**src/rtl/line_burst_ctrl.sv**
```systemverilog
// -----------------------------------------------------------------------------
// line_burst_ctrl
//
// Purpose:
//   Converts a single 256-bit line request from an arbiter into a burst of
//   64-bit beats towards memory. A read burst collects BEATS beats from
//   burst_i into line_o. A write burst serves the latched line one lane at a
//   time on burst_o. After the last beat is accepted the block spends one
//   cycle in DONE, pulsing resp_o, and then returns to IDLE.
//
//   Lane k of a line is bits [64k+63:64k]. Beats are transferred in lane order
//   0..BEATS-1. A cycle with resp_i low in RD/WR is a stall.
//
// Parameters:
//   BEATS      64-bit beats per 256-bit line. Only 4 is supported.
//
// Ports:
//   clk        rising-edge clock
//   rst        synchronous, active-low reset
//   -- arbiter side --
//   read_i     line read request, held until resp_o
//   write_i    line write request, held until resp_o (a read wins if both)
//   address_i  line address (the low 5 bits are ignored)
//   line_i     write line
//   resp_o     one-cycle completion pulse (asserted in DONE)
//   line_o     assembled read line, valid from DONE until the next read beat
//   busy_o     high in RD, WR and DONE
//   -- memory side --
//   read_o     burst read request (high in RD)
//   write_o    burst write request (high in WR)
//   address_o  line-aligned burst address, 0 in IDLE
//   burst_o    current write beat, 0 outside WR
//   burst_i    read beat
//   resp_i     beat-valid (read) / beat-accepted (write) strobe
//
// Every output comes straight from a flop. The next-state logic computes the
// next value of each output from the next state and counter, so the outputs
// line up with the state they describe and never glitch.
// -----------------------------------------------------------------------------
module line_burst_ctrl #(
    parameter int BEATS = 4
) (
    input  logic                  clk,
    input  logic                  rst,

    input  logic                  read_i,
    input  logic                  write_i,
    input  logic [31:0]           address_i,
    input  logic [BEATS*64-1:0]   line_i,
    output logic                  resp_o,
    output logic [BEATS*64-1:0]   line_o,
    output logic                  busy_o,

    output logic                  read_o,
    output logic                  write_o,
    output logic [31:0]           address_o,
    output logic [63:0]           burst_o,
    input  logic [63:0]           burst_i,
    input  logic                  resp_i
);

    localparam int BEAT_W = 64;
    localparam int LINE_W = BEATS * BEAT_W;
    localparam int CNT_W  = $clog2(BEATS);

    // Index of the final beat of a burst. Accepting it ends the burst.
    localparam logic [CNT_W-1:0] LAST_BEAT = CNT_W'(BEATS - 1);

    typedef enum logic [1:0] {
        IDLE = 2'd0,
        RD   = 2'd1,
        WR   = 2'd2,
        DONE = 2'd3
    } state_t;

    // -------------------------------------------------------------------------
    // State and datapath registers
    // -------------------------------------------------------------------------
    state_t              state_q,   state_d;
    logic [CNT_W-1:0]    beat_cnt_q, beat_cnt_d;
    logic [LINE_W-1:0]   wbuf_q,    wbuf_d;
    logic [LINE_W-1:0]   line_q,    line_d;
    logic [31:0]         addr_q,    addr_d;

    // Registered outputs
    logic                resp_q,    resp_d;
    logic                busy_q,    busy_d;
    logic                rd_q,      rd_d;
    logic                wr_q,      wr_d;
    logic [BEAT_W-1:0]   burst_q,   burst_d;

    // The low address bits only select a byte within the line, and a line
    // transfer always starts at the line boundary, so those bits are dropped.
    logic                unused_addr_bits;
    assign unused_addr_bits = ^address_i[4:0];

    // -------------------------------------------------------------------------
    // Next-state logic
    // -------------------------------------------------------------------------
    always_comb begin
        // NOTE: every _d gets its hold value first, so any path through the
        // case below that does not assign it keeps the flop value instead of
        // inferring a latch.
        state_d    = state_q;
        beat_cnt_d = beat_cnt_q;
        wbuf_d     = wbuf_q;
        line_d     = line_q;
        addr_d     = addr_q;

        unique case (state_q)
            IDLE: begin
                // A read wins over a simultaneous write; the write is simply
                // not started and the requester sees resp_o for the read.
                if (read_i || write_i) begin
                    state_d    = read_i ? RD : WR;
                    addr_d     = {address_i[31:5], 5'b0};
                    wbuf_d     = line_i;
                    beat_cnt_d = '0;
                end
            end

            RD: begin
                if (resp_i) begin
                    // line_o is written lane by lane, so it keeps the previous
                    // read's data until this burst's first beat arrives.
                    line_d[BEAT_W*int'(beat_cnt_q) +: BEAT_W] = burst_i;
                    beat_cnt_d = beat_cnt_q + 1'b1;
                    if (beat_cnt_q == LAST_BEAT) begin
                        state_d = DONE;
                    end
                end
            end

            WR: begin
                if (resp_i) begin
                    beat_cnt_d = beat_cnt_q + 1'b1;
                    if (beat_cnt_q == LAST_BEAT) begin
                        state_d = DONE;
                    end
                end
            end

            DONE: begin
                // The requester drops its request by now; address_o returns
                // to 0 together with the return to IDLE.
                state_d = IDLE;
                addr_d  = '0;
            end

            default: begin
                state_d = IDLE;
            end
        endcase

        // Output values for the cycle after this edge, derived from the
        // state being entered rather than the one being left.
        rd_d    = (state_d == RD);
        wr_d    = (state_d == WR);
        busy_d  = (state_d != IDLE);
        resp_d  = (state_d == DONE);
        burst_d = (state_d == WR) ? wbuf_d[BEAT_W*int'(beat_cnt_d) +: BEAT_W]
                                  : '0;
    end

    // -------------------------------------------------------------------------
    // Registers
    // -------------------------------------------------------------------------
    // NOTE: all state is updated with non-blocking assignments so that every
    // flop samples the pre-edge values computed above, independent of the
    // order of statements in this block.
    always_ff @(posedge clk) begin
        if (!rst) begin
            // NOTE: the line and write buffers are ordinary flops rather than
            // a RAM, so they can and do clear on reset; a stale line must not
            // reach line_o after an aborted read.
            state_q    <= IDLE;
            beat_cnt_q <= '0;
            wbuf_q     <= '0;
            line_q     <= '0;
            addr_q     <= '0;
            resp_q     <= 1'b0;
            busy_q     <= 1'b0;
            rd_q       <= 1'b0;
            wr_q       <= 1'b0;
            burst_q    <= '0;
        end else begin
            state_q    <= state_d;
            beat_cnt_q <= beat_cnt_d;
            wbuf_q     <= wbuf_d;
            line_q     <= line_d;
            addr_q     <= addr_d;
            resp_q     <= resp_d;
            busy_q     <= busy_d;
            rd_q       <= rd_d;
            wr_q       <= wr_d;
            burst_q    <= burst_d;
        end
    end

    // -------------------------------------------------------------------------
    // Output mapping
    // -------------------------------------------------------------------------
    assign resp_o    = resp_q;
    assign line_o    = line_q;
    assign busy_o    = busy_q;
    assign read_o    = rd_q;
    assign write_o   = wr_q;
    assign address_o = addr_q;
    assign burst_o   = burst_q;

endmodule
```
**config.mk**
```make
export PLATFORM = ihp-sg13g2
export DESIGN_NAME = line_burst_ctrl
export DESIGN_NICKNAME = d
export VERILOG_FILES = /design/src/rtl/line_burst_ctrl.sv
export SDC_FILE = /design/constraint.sdc
export NUM_CORES = 1
export LEC_CHECK = 0
export ABC_CLOCK_PERIOD_IN_PS = 2400
export BUFFER_PORTS_ARGS = -buffer_cell sg13g2_buf_2
export CORE_AREA = 18 18 417 420
export CTS_BUF_LIST = sg13g2_buf_8
export CTS_CLUSTER_DIAMETER = 200
export DETAILED_ROUTE_END_ITERATION = 8
export DIE_AREA = 0 0 435 438
export PLACE_DENSITY = 0.67
export RECOVER_POWER = 25
export SLEW_MARGIN = 30
export SYNTH_ARGS = -nofsm -noshare
export SYNTH_HDL_FRONTEND = slang
export SYNTH_SLANG_ARGS = --single-unit
```
**constraint.sdc**
```tcl
create_clock -name clk -period 2.4 [get_ports clk]
set_input_delay 0.36 -clock clk [delete_from_list [all_inputs] [get_ports clk]]
set_output_delay 0.36 -clock clk [all_outputs]
set_load 0.005 [all_outputs]
```
# --- Word level (Yosys, flattened, before mapping) ---
# Index checks and enable logic that the tools add are counted.
word_totals:
  memories: 0
  in_bits: 357
  ff_bits: 616
  romBits: 0
  wordCells: 44
  latch_bits: 0
  mem_bits_rw: 0
op_classes:
  n_div: 0
  n_addsub: 2
  bitwise: 0
  shifts: 3
  n_mul: 0
  magnitude_cmp: 0
  n_mux: 13
  eq_ne: 8
  reduce_logical: 8
ops:
  columns: ["operator", "n"]
  rows:
  - ["$mux 256", 2]
  - ["$bwmux 256", 1]
  - ["$shift 64x33->256 const A", 1]
  - ["$shiftx 256x9->64", 1]
  - ["$shiftx 64x33->256", 1]
  - ["$pmux 32 s2", 1]
  - ["$neg 8->33", 1]
  - ["$mux 32", 1]
  - ["$mux 2", 6]
  - ["$eq 2x2->1 const B", 5]
  - ["$pmux 2 s3", 1]
  - ["$reduce_and 2->1", 3]
  - ["$eq 2x1->1 const B", 2]
  - ["$pmux 2 s2", 1]
  - ["$reduce_bool 2->1", 2]
  - ["$add 2x1->2 const B", 1]
  - ["$logic_not 2->1", 1]
  - ["$ne 2x2->1 const B", 1]
  - ["$reduce_or 2->1", 1]
  - ["$logic_or 1x1->1", 1]

# --- Logic depth before layout (Yosys ltp) ---
# Gate-level depths: netlist (run 1).
depth:
  word_depth: 6
  mapped_depth: 10

# --- Worst setup path before layout (run 1) ---
# No wires, ideal clock.
synth_path:
  path_type: "input to register"
  from: "input port resp_i"
  to: "register burst_q[54], in the netlist burst_o[54]"
  stages: 10
  t_required_ns: 2.280
  t_arrival_ns: 1.302
  path_slack_ns: 0.977
  cell_sequence: "buf_8 > nand2_1 > buf_4 > a221oi_1 > buf_4 > buf_16 > buf_16 > or4_1 > a221oi_1 > nand3b_1"
synth_between:
  elab_chain_len: 4
synth_rtl:
  columns: ["element", "line_no", "rtl"]
  rows:
  - ["start: declaration", "59", "input logic resp_i"]
  - ["branches (longest 4 deep; another with $shiftx 256x9->64)", null, null]
  - ["end signal: assignment", "196", "burst_q <= burst_d;"]
  - ["end: declaration", "90", "logic [BEAT_W-1:0] burst_q, burst_d;"]
# Parallel ways; which one is timed is not known.
# A chain may end at the register's enable or synchronous reset.

# --- Worst setup path after layout (run 1) ---
layout_path:
  from: "register state_q[1]"
  to: "register burst_q[12], in the netlist burst_o[12]"
layout_between:
  elab_chain_len: 5
layout_rtl:
  columns: ["element", "line_no", "rtl"]
  rows:
  - ["start: declaration", "79", "state_t state_q, state_d;"]
  - ["start signal: assignment", "187", "state_q <= state_d;"]
  - ["branches (longest 5 deep; another with $shiftx 256x9->64)", null, null]
# Parallel ways; which one is timed is not known.

==> parameters.txt, run 1 <==
Parameter                              Value

Outcome
  Status    finished with violations
  Failing checks    fanout limit

Final layout
  Register area    29,900 sq um
  Final Util    47.2%
  Non-Filler Cell Area, Final    75,400 sq um
  Fraction of layout instances using a drive strength above 1    11.8%
  Total of fill cells in the finished design    9,767
  Diodes inserted    0
  Area growth from synthesis to layout    19.2%
  Multi-input logic area    26,800 sq um
  Final Instance Count excl. Fillers    5,549
  Total number of nets in the final design    5,904

Global route
  GRT overflow    0
  Pin count of the biggest net entering global routing    17
  Vias in the first global route    32,800
  First-pass GRT wire length    251,000 microns
  Global-route total usage across every layer    11.4%
  Antenna violations before repair    1

Pwr
  Worst voltage drop across the vdd grid    8.57 mV
  Leakage dissipation    5540 nW
  Power density over cell area    300 nW/um^2
  Total power    22.6 mW

Placement
  Final HPWL from detailed placement    142,000 microns
  Placer congestion estimate    0.590
  Total placed cells including tap cells    5,450
  Post-placement setup slack    0.113 ns
  Placement Cell Area    73,500 sq um
  Port Buffers    702

Routing
  Antenna violation net count after detailed routing    0
  Post-detailed-route via-to-cell ratio    5.95
  First DRT Iteration DRCs    2,332
  DRT Metal2 WL    90,400 microns
  Count of unresolved DRC violations after routing    0
  Final WL    174,000 microns
  Routed via count    33,000
  Number of search-and-repair iterations in the first detailed-routing pass    6
  Metal4 Routed Length    6710 microns
  Post-DR wirelength/cell    31.4 microns
  Sum of Metal3 wire segment lengths after detailed routing    76,900 microns

Synthesis
  Yosys cell types    31
  Netlist area before placement    63,300 sq um
  Share of Yosys cell area claimed by the top area cell type    47.3%
  Primary flip-flop cell chosen by synthesis mapping    dfrbpq_1
  Top-count cell post-synth    nand2_1
  Largest cells by area after synthesis    dfrbpq_1 (47%), nand2_1 (7.9%), a21oi_1 (6.5%), a221oi_1 (4.5%), nand2b_1 (3.7%)
  Total number of yosys warnings    1
  Sequential area share after synthesis    47.3%
  Library cell with the largest summed area after synthesis    dfrbpq_1
  Mean Syn Cell Area    15.7 sq um
  Top post-synthesis cells by count    nand2_1 (689), dfrbpq_1 (611), a21oi_1 (453)
  Instance count of the mapped netlist    4,026
  Total of flip-flops plus latches after synthesis    611

Timing
  Final clock period utilization by the worst path    87.0%
  Fin. max-slew vios    0
  Number of failing setup endpoints in the final timing report    0
  Worst hold slack    0.141 ns
  Worst-margin pin slew    0.577 ns
  Clock period minus final worst setup slack    2.09 ns
  Highest clock rate    0.479 GHz
  Final-report hold violation count    0
  Max Clock Skew    0.0144 ns
  Final total negative setup slack    0 ns
  Max-fanout violation count    1
  Worst Slack Setup Final    0.312 ns
  Setup repair after global routing missed its margin    no
  Relative slew slack    77.0%

Worst setup path
  Required time of the critical path    2.66 ns
  Crit. End Element    register
  Worst r2r src    state_q[1]$_SDFF_PN0_
  Type of the setup path with the least slack    reg2reg
  Arrival time reported for the critical path endpoint    2.35 ns
  Crit. Startpoint    state_q[1]$_SDFF_PN0_
  Largest driver fanout on the critical path    8
  Endpoint of the worst register-to-register path    burst_o[12]$_SDFF_PN0_
  Setup crit end    burst_o[12]$_SDFF_PN0_
  Worst reg2reg path depth    9
  Startpoint class of the critical path    register
  Flop2flop setup slack    0.31 ns

Clock tree
  Root buffer cell    buf_8
  Maximum clock path buffer count    3
  Number of clock sinks    611
  Source-to-sink clock delay at the later pin of the worst-skew pair    0.39 ns
  Total CTS buffers    94
  CTS clk-pin slew, worst paths    0.04 ns
  # H-tree levels    4
  CTS tree    done

Floorplanning
  Chip Height    438 microns
  IO Pins    713
  Core box area    160,000 sq um
  Row count    106
  Initial core utilization    39.6%
  Width of the die    435 microns
  DIE AREA    191,000 sq um
  Number of well taps    0

Run
  Number of max-cap violations    0

Hold path
  Worst Hold Class    in2reg
state kept, by name, indices dropped and copies added, names as in the netlist:
signal,cells
read_o,1
address_o,27
burst_o,64
state_q,2
write_o,1
line_o,256
wbuf_q,256
beat_cnt_q,2
busy_o,1
resp_o,1
layer usage:
layer	global-route usage, %	vias to the layer above	part of all wire [%]
Metal4	0.252	10	3.9
Metal5	0	-	0.031
Metal2	28.2	15300	52
Metal1	-	16700	-
Metal3	18.1	984	44
cells by family after synthesis:
kind of cell           after synthesis  synth area share (%)
AOI/OAI and AO/OA                  870                  14.4
buffers and inverters              687                  10.4
DFF                                611                  47.3
muxes                               64                  1.84
other                                2                0.0229
and+or+nand+nor                   1792                  26.0
cell type report:
cell class / count / area share, %
clock inverter: 1 / 0.0144
multi-input combinational: 2726 / 35.5
tie: 616 / 5.93
sequential: 611 / 39.7
clock buffer: 97 / 3.03
inverter: 133 / 0.960
timing repair buffer: 1365 / 14.9
report_power, final:
part           switching (mW)  total, mW  internal [mW]
clock network            2.69       5.67           2.98
logic                    1.50       2.40          0.902
registers               0.232       14.6           14.3
how the worst min path moves through the flow:
stage | start | cells past startpoint | endpoint
3_5_place_dp | wbuf_q[230]$_SDFF_PN0_ | 2 | wbuf_q[230]$_SDFF_PN0_
5_1_grt | line_i[189] | 3 | wbuf_q[189]$_SDFF_PN0_
6_report | line_i[164] | 3 | wbuf_q[164]$_SDFF_PN0_
4_1_cts | line_i[193] | 3 | wbuf_q[193]$_SDFF_PN0_
3_3_place_gp | wbuf_q[124]$_SDFF_PN0_ | 2 | wbuf_q[124]$_SDFF_PN0_
2_1_floorplan | wbuf_q[100]$_SDFF_PN0_ | 2 | wbuf_q[100]$_SDFF_PN0_
critical path: stages, from the launching register on:
cell      delay, ns
dfrbpq_1       0.27
buf_1          0.23
buf_1          0.27
buf_1          0.19
buf_1          0.14
buf_1          0.19
a221oi_1       0.13
nor4_1         0.27
a221oi_1       0.13
nand3b_1       0.12
placed cells by master, fill, tap and decap left out, types with 130 or more instances in the layout:
master	count
tiehi	611
dfrbpq_1	611
inv_1	133
nand2b_1	259
and2_1	151
nor4_1	130
buf_1	818
a221oi_1	194
o21ai_1	130
nand2_1	690
a21oi_1	453
buf_2	519
timing repair:
item                                   4_1_cts  5_1_grt
endpoints found under the hold margin        0        1
gates resized for setup                      0        0
setup buffers                                0        0
hold buffers                                 0        1
(Power assumes the default switching activity.)
==> inputs of run 2 (changes only) <==
CELL_PAD_IN_SITES_DETAIL_PLACEMENT = 2   (was default)
CELL_PAD_IN_SITES_GLOBAL_PLACEMENT = 2   (was default)
PLACE_DENSITY = 0.94   (was 0.67)
==> parameters.txt, run 2 (same netlist as run 1, synthesis figures left out) <==
Parameter                              Value

Outcome
  Status    finished with violations
  Failing checks    fanout limit

Timing
  Max Clock Skew    0.0451 ns (+0.0307 ns)
  Highest clock rate    0.446 GHz (-6.9%)
  Relative slew slack    75.8% (-1.2 points)
  Final total negative setup slack    0 ns (unchanged)
  Final-report hold violation count    0 (unchanged)
  Worst-margin pin slew    0.607 ns (+0.0291 ns)
  Final clock period utilization by the worst path    93.4% (+6.4 points)
  Clock period minus final worst setup slack    2.24 ns (+0.155 ns)
  Worst hold slack    0.143 ns (+0.00278 ns)
  Max-fanout violation count    1 (unchanged)
  Number of failing setup endpoints in the final timing report    0 (unchanged)
  Fin. max-slew vios    0 (unchanged)
  Setup repair after global routing missed its margin    no

Floorplanning
  DIE AREA    191,000 sq um (unchanged)
  Core box area    160,000 sq um (unchanged)
  Number of well taps    0 (unchanged)
  Chip Height    438 microns (unchanged)
  Width of the die    435 microns (unchanged)
  Row count    106 (unchanged)
  IO Pins    713 (unchanged)
  Initial core utilization    39.6% (unchanged)

Placement
  Placer congestion estimate    0.595 (+0.93%)
  Final HPWL from detailed placement    174,000 microns (+22%)
  Port Buffers    702 (unchanged)

Global route
  GRT overflow    0 (unchanged)
  Pin count of the biggest net entering global routing    17 (unchanged)
  First-pass GRT wire length    328,000 microns (+31%)
  Fraction of Metal2 tracks used by global routing    41.3% (+13 points)
  Metal3 GRT Util    20.4% (+2.3 points)
  Antenna violations before repair    3 (+2)
  Vias in the first global route    37,100 (+13%)
  Most crowded layer after global routing    Metal2
  Global-route total usage across every layer    15.2% (+3.8 points)
  Metal4 capacity usage during global routing    1.57% (+1.3 points)

Worst setup path
  Type of the setup path with the least slack    reg2reg
  Crit. Startpoint    state_q[1]$_SDFF_PN0_
  Worst reg2reg path depth    9 (unchanged)
  Required time of the critical path    2.65 ns (about the same)
  Arrival time reported for the critical path endpoint    2.50 ns (+0.15 ns)
  Largest driver fanout on the critical path    8 (unchanged)
  Flop2flop setup slack    0.16 ns (-0.15 ns)
  Setup crit end    burst_o[59]$_SDFF_PN0_
  Startpoint class of the critical path    register
  Worst r2r src    state_q[1]$_SDFF_PN0_
  Endpoint of the worst register-to-register path    burst_o[59]$_SDFF_PN0_
  Crit. End Element    register

Final layout
  Fraction of layout instances using a drive strength above 1    11.5% (-0.27 points)
  Total of fill cells in the finished design    10,600 (+8.3%)
  Multi-input logic area    26,800 sq um (unchanged)
  Leading cell types in the layout, fill and taps excluded    buf_1 (834), nand2_1 (689), dfrbpq_1 (611), tiehi (611), buf_2 (510)
  Commonest non-fill, non-tap cell in the layout    buf_1
  Register area    29,900 sq um (unchanged)
  Total number of nets in the final design    5,957 (+0.90%)
  Area growth from synthesis to layout    20.4%

Routing
  Antenna violation net count after detailed routing    0 (unchanged)
  DRT Metal2 WL    131,000 microns (+45%)
  First DRT Iteration DRCs    3,415 (+46%)
  Post-detailed-route via-to-cell ratio    6.76 (+14%)
  Sum of Metal3 wire segment lengths after detailed routing    90,600 microns (+18%)
  Final WL    244,000 microns (+40%)
  Routed via count    37,900 (+15%)
  Metal4 Routed Length    21,400 microns (+220%)
  Count of unresolved DRC violations after routing    0 (unchanged)
  Post-DR wirelength/cell    43.5 microns (+39%)
  Number of search-and-repair iterations in the first detailed-routing pass    5 (-1)

Hold path
  Worst Hold Class    in2reg

Pwr
  Leakage dissipation    5440 nW (-1.7%)
  Total power    23.3 mW (+3.1%)
  Power density over cell area    306 nW/um^2 (+2.1%)
  Worst voltage drop across the vdd grid    8.48 mV (-1.0%)

Clock tree
  CTS clk-pin slew, worst paths    0.04 ns (about the same)
  CTS tree    done
  Source-to-sink clock delay at the later pin of the worst-skew pair    0.43 ns (+0.04 ns)
  # H-tree levels    4 (unchanged)
  Number of clock sinks    611 (unchanged)
  Total CTS buffers    94 (unchanged)
  Root buffer cell    buf_8
  Maximum clock path buffer count    3 (unchanged)
  Buffers inserted during post-CTS setup optimization    0 (unchanged)

Run
  Number of max-cap violations    0 (unchanged)
==> run 2: cell types whose count changed in the layout (fill, tap and decap cells not counted), moves of 2 or more <==
cell	delta
dlygate4sd3_1	+46
buf_8	-5
buf_1	+16
buf_4	+4
antennanp	+2
buf_2	-9
==> run 2: what timing repair did <==
action / CTS / global route
hold buffers: 0 / 47
gates resized for setup: 0 / 0
hold endpoints to repair: 0 / 47
==> run 2: power by group <==
group          internal [mW]  switching (mW)  total (mW)
sequential              14.3           0.275        14.6
combinational          0.945            1.79        2.74
clock                   2.99            3.02        6.01
total                   18.2            5.09        23.3
==> run 2: per-layer routing <==
metal,share of wire [%],vias up
Metal2,54,19000
Metal4,8.8,29
Metal3,37,2005
Metal5,0.086,-
Metal1,-,16900
==> run 2: metrics by stage <==
stage          std cells  utilization (%)  area [sq um]  setup slack, ns
2_1_floorplan       4640                -         67700            0.977
3_3_place_gp        5457             46.1         73600            0.255
3_5_place_dp        5457             46.1         73600            0.156
4_1_cts             5555             47.5         75900            0.173
5_1_grt             5604             47.7         76200           0.0857
6_report            5604             47.7         76200            0.158
==> run 2: area by class of cell <==
class | instances | area share (%)
tie cells | 616 | 5.87
multi-input cells | 2726 | 35.1
flip-flops and latches | 611 | 39.3
clock buffers | 97 | 3.00
inverters | 133 | 0.950
repair buffers | 1418 | 15.8
clock inverters | 1 | 0.0143
diodes | 2 | 0.0143
==> run 2: critical path, cell delays in order (launching register included) <==
cell and delay, ns:
dfrbpq_1 0.25, buf_2 0.18, nor2b_2 0.23, buf_2 0.22, buf_1 0.22, buf_1 0.23, a221oi_1 0.13, nor4_1 0.29
a221oi_1 0.15, nand3b_1 0.20
==> run 2: worst min path at each step <==
| stage | from | slack (ns) | cells after the start | endpoint |
|---|---|---|---|---|
| 3_5_place_dp | wbuf_q[77]$_SDFF_PN0_ | 0.29 | 2 | wbuf_q[77]$_SDFF_PN0_ |
| 4_1_cts | line_i[80] | 0.06 | 3 | wbuf_q[80]$_SDFF_PN0_ |
| 3_3_place_gp | wbuf_q[71]$_SDFF_PN0_ | 0.29 | 2 | wbuf_q[71]$_SDFF_PN0_ |
| 5_1_grt | line_i[177] | -0.01 | 3 | wbuf_q[177]$_SDFF_PN0_ |
| 6_report | line_i[177] | 0.14 | 3 | wbuf_q[177]$_SDFF_PN0_ |
| 2_1_floorplan | wbuf_q[100]$_SDFF_PN0_ | 0.28 | 2 | wbuf_q[100]$_SDFF_PN0_ |
==> inputs of run 3 (changes only) <==
CTS_BUF_LIST = sg13g2_buf_2   (was sg13g2_buf_8)
==> parameters.txt, run 3 (same netlist as run 1, synthesis figures left out) <==
Parameter                              Value

Outcome
  Status    finished with violations
  Failing checks    fanout limit

Routing
  Routed via count    41,800 (+10%)
  Post-DR wirelength/cell    48.6 microns (+12%)
  Post-detailed-route via-to-cell ratio    7.07 (+4.5%)
  First DRT Iteration DRCs    4,537 (+33%)
  Count of unresolved DRC violations after routing    0 (unchanged)
  Antenna violation net count after detailed routing    0 (unchanged)
  Number of search-and-repair iterations in the first detailed-routing pass    5 (unchanged)
  Final WL    287,000 microns (+18%)

Floorplanning
  Core box area    160,000 sq um (unchanged)
  DIE AREA    191,000 sq um (unchanged)
  Chip Height    438 microns (unchanged)
  Row count    106 (unchanged)
  Width of the die    435 microns (unchanged)
  IO Pins    713 (unchanged)
  Initial core utilization    39.6% (unchanged)
  Number of well taps    0 (unchanged)

Run
  Number of max-cap violations    0 (unchanged)

Final layout
  Register area    29,900 sq um (unchanged)
  Commonest non-fill, non-tap cell in the layout    buf_1
  Total of fill cells in the finished design    10,400 (-1.9%)
  Total number of nets in the final design    6,265 (+5.2%)
  Area growth from synthesis to layout    26.2%
  Leading cell types in the layout, fill and taps excluded    buf_1 (823), nand2_1 (688), buf_2 (621)
  Multi-input logic area    26,800 sq um (about the same)
  Final Util    50.0% (+2.3 points)
  Fraction of layout instances using a drive strength above 1    11.2% (-0.35 points)

Clock tree
  CTS tree    done
  Source-to-sink clock delay at the later pin of the worst-skew pair    0.77 ns (+0.34 ns)
  CTS clk-pin slew, worst paths    0.13 ns (+0.09 ns)
  Maximum clock path buffer count    3 (unchanged)
  Total CTS buffers    94 (unchanged)
  Number of clock sinks    611 (unchanged)
  Root buffer cell    buf_2
  # H-tree levels    4 (unchanged)

Global route
  Metal4 capacity usage during global routing    6.19% (+4.6 points)
  Metal3 GRT Util    22.5% (+2.1 points)
  GRT overflow    0 (unchanged)
  Fraction of Metal2 tracks used by global routing    50.1% (+8.9 points)
  Most crowded layer after global routing    Metal2
  Vias in the first global route    40,900 (+10%)
  Pin count of the biggest net entering global routing    17 (unchanged)
  Antenna violations before repair    3 (unchanged)
  Global-route total usage across every layer    18.8% (+3.6 points)
  First-pass GRT wire length    394,000 microns (+20%)

Timing
  Final clock period utilization by the worst path    95.1% (+1.7 points)
  Max Clock Skew    0.0830 ns (+0.0379 ns)
  Final-report hold violation count    0 (unchanged)
  Worst-margin pin slew    0.525 ns (-0.0813 ns)
  Max-fanout violation count    1 (unchanged)
  Highest clock rate    0.438 GHz (-1.8%)
  Final total negative setup slack    0 ns (unchanged)
  Clock period minus final worst setup slack    2.28 ns (+0.0403 ns)
  Fin. max-slew vios    0 (unchanged)
  Relative slew slack    79.1% (+3.2 points)
  Setup repair after global routing missed its margin    no
  Number of failing setup endpoints in the final timing report    0 (unchanged)

Worst setup path
  Crit. Startpoint    state_q[0]$_SDFF_PN0_
  Type of the setup path with the least slack    reg2reg
  Startpoint class of the critical path    register
  Flop2flop setup slack    0.12 ns (-0.04 ns)
  Worst r2r src    state_q[0]$_SDFF_PN0_
  Arrival time reported for the critical path endpoint    2.86 ns (+0.36 ns)
  Required time of the critical path    2.98 ns (+0.33 ns)
  Crit. End Element    register
  Largest driver fanout on the critical path    8 (unchanged)

Placement
  Placer congestion estimate    0.595 (unchanged)
  Port Buffers    702 (unchanged)
  Final HPWL from detailed placement    174,000 microns (unchanged)

Pwr
  Power density over cell area    268 nW/um^2 (-13%)
  Net switching power figure    5.28 mW (+3.8%)
  Switching power as a share of total power    24.7% (+2.9 points)
  Leakage dissipation    5280 nW (-3.0%)
  Sequential share of power    67.2% (+4.7 points)
  Combinational share of power    15.1% (+3.4 points)
  Clk network pwr share    17.7% (-8.1 points)
  Cell-internal power    16.1 mW (-12%)
  Worst voltage drop across the vdd grid    11.6 mV (+36%)

Hold path
  Worst Hold Class    in2reg
  Startpoint of the tightest hold check path    line_i[232]
[run 3: cell types whose count changed in the layout (fill, tap and decap cells not counted), moves of 11 or more]
cell	previous run	this run
dlygate4sd3_1	47	354
buf_2	510	621
buf_8	112	14
buf_1	834	823
[run 3: routing by layer]
layer	wire length [microns]	vias up
Metal1	-	17400
Metal2	147000	21200
Metal3	98600	3069
Metal4	41400	47
Metal5	244	-
[run 3: path summary, 6_finish.rpt]
check                               to  cells after the start
max          address_o[8]$_SDFFE_PN0P_                      8
min             wbuf_q[232]$_SDFF_PN0_                      4
max reg2reg  address_o[8]$_SDFFE_PN0P_                      8
min reg2reg     wbuf_q[201]$_SDFF_PN0_                      2
[run 3: stage by stage]
stage / instance area (sq um) / setup WS (ns) / power, mW / hold WS (ns) / instances
2_1_floorplan: 67700 / 0.977 / 16.3 / 0.278 / 4640
3_3_place_gp: 73600 / 0.255 / 17.1 / 0.286 / 5457
3_5_place_dp: 73600 / 0.156 / 17.2 / 0.291 / 5457
4_1_cts: 80200 / 0.111 / 20.6 / 0.0906 / 5907
5_1_grt: 79800 / 0.00252 / 21.9 / -0.00834 / 5913
6_report: 79800 / 0.117 / 21.4 / 0.138 / 5913
[run 3: worst max-delay path: stages (launching register included)]
cell	delay (ns)
dfrbpq_1	0.25
buf_1	0.13
buf_1	0.16
and2_1	0.26
buf_1	0.24
nor2_1	0.43
buf_1	0.31
a22oi_1	0.17
nor2_1	0.19
[run 3: final cells by class]
| type | count | area share [%] |
|---|---|---|
| Antenna cell | 3 | 0.0205 |
| Clock buffer | 97 | 1.10 |
| Clock inverter | 1 | 0.0136 |
| Inverter | 133 | 0.907 |
| Multi-Input combinational cell | 2726 | 33.5 |
| Sequential cell | 611 | 37.5 |
| Tie cell | 616 | 5.60 |
| Timing Repair Buffer | 1726 | 21.3 |
[run 3: timing repair]
item / CTS / global route
setup endpoints to repair: 0 / 25
resized for setup: 0 / 6
endpoints found under the hold margin: 608 / 2
hold buffers: 352 / 2
setup buffers: 0 / 1
[run 3: power by group through the flow]
| stage | sequential (mW) | combinational [mW] | clock (mW) |
|---|---|---|---|
| 6_report | 14.4 | 3.22 | 3.79 |
| 5_1_grt | 14.4 | 3.43 | 4.04 |
| 4_1_cts | 14.3 | 2.92 | 3.34 |
| 3_5_place_dp | 14.7 | 2.49 | 0 |
| 3_3_place_gp | 14.7 | 2.38 | 0 |
| 2_1_floorplan | 14.5 | 1.72 | 0 |
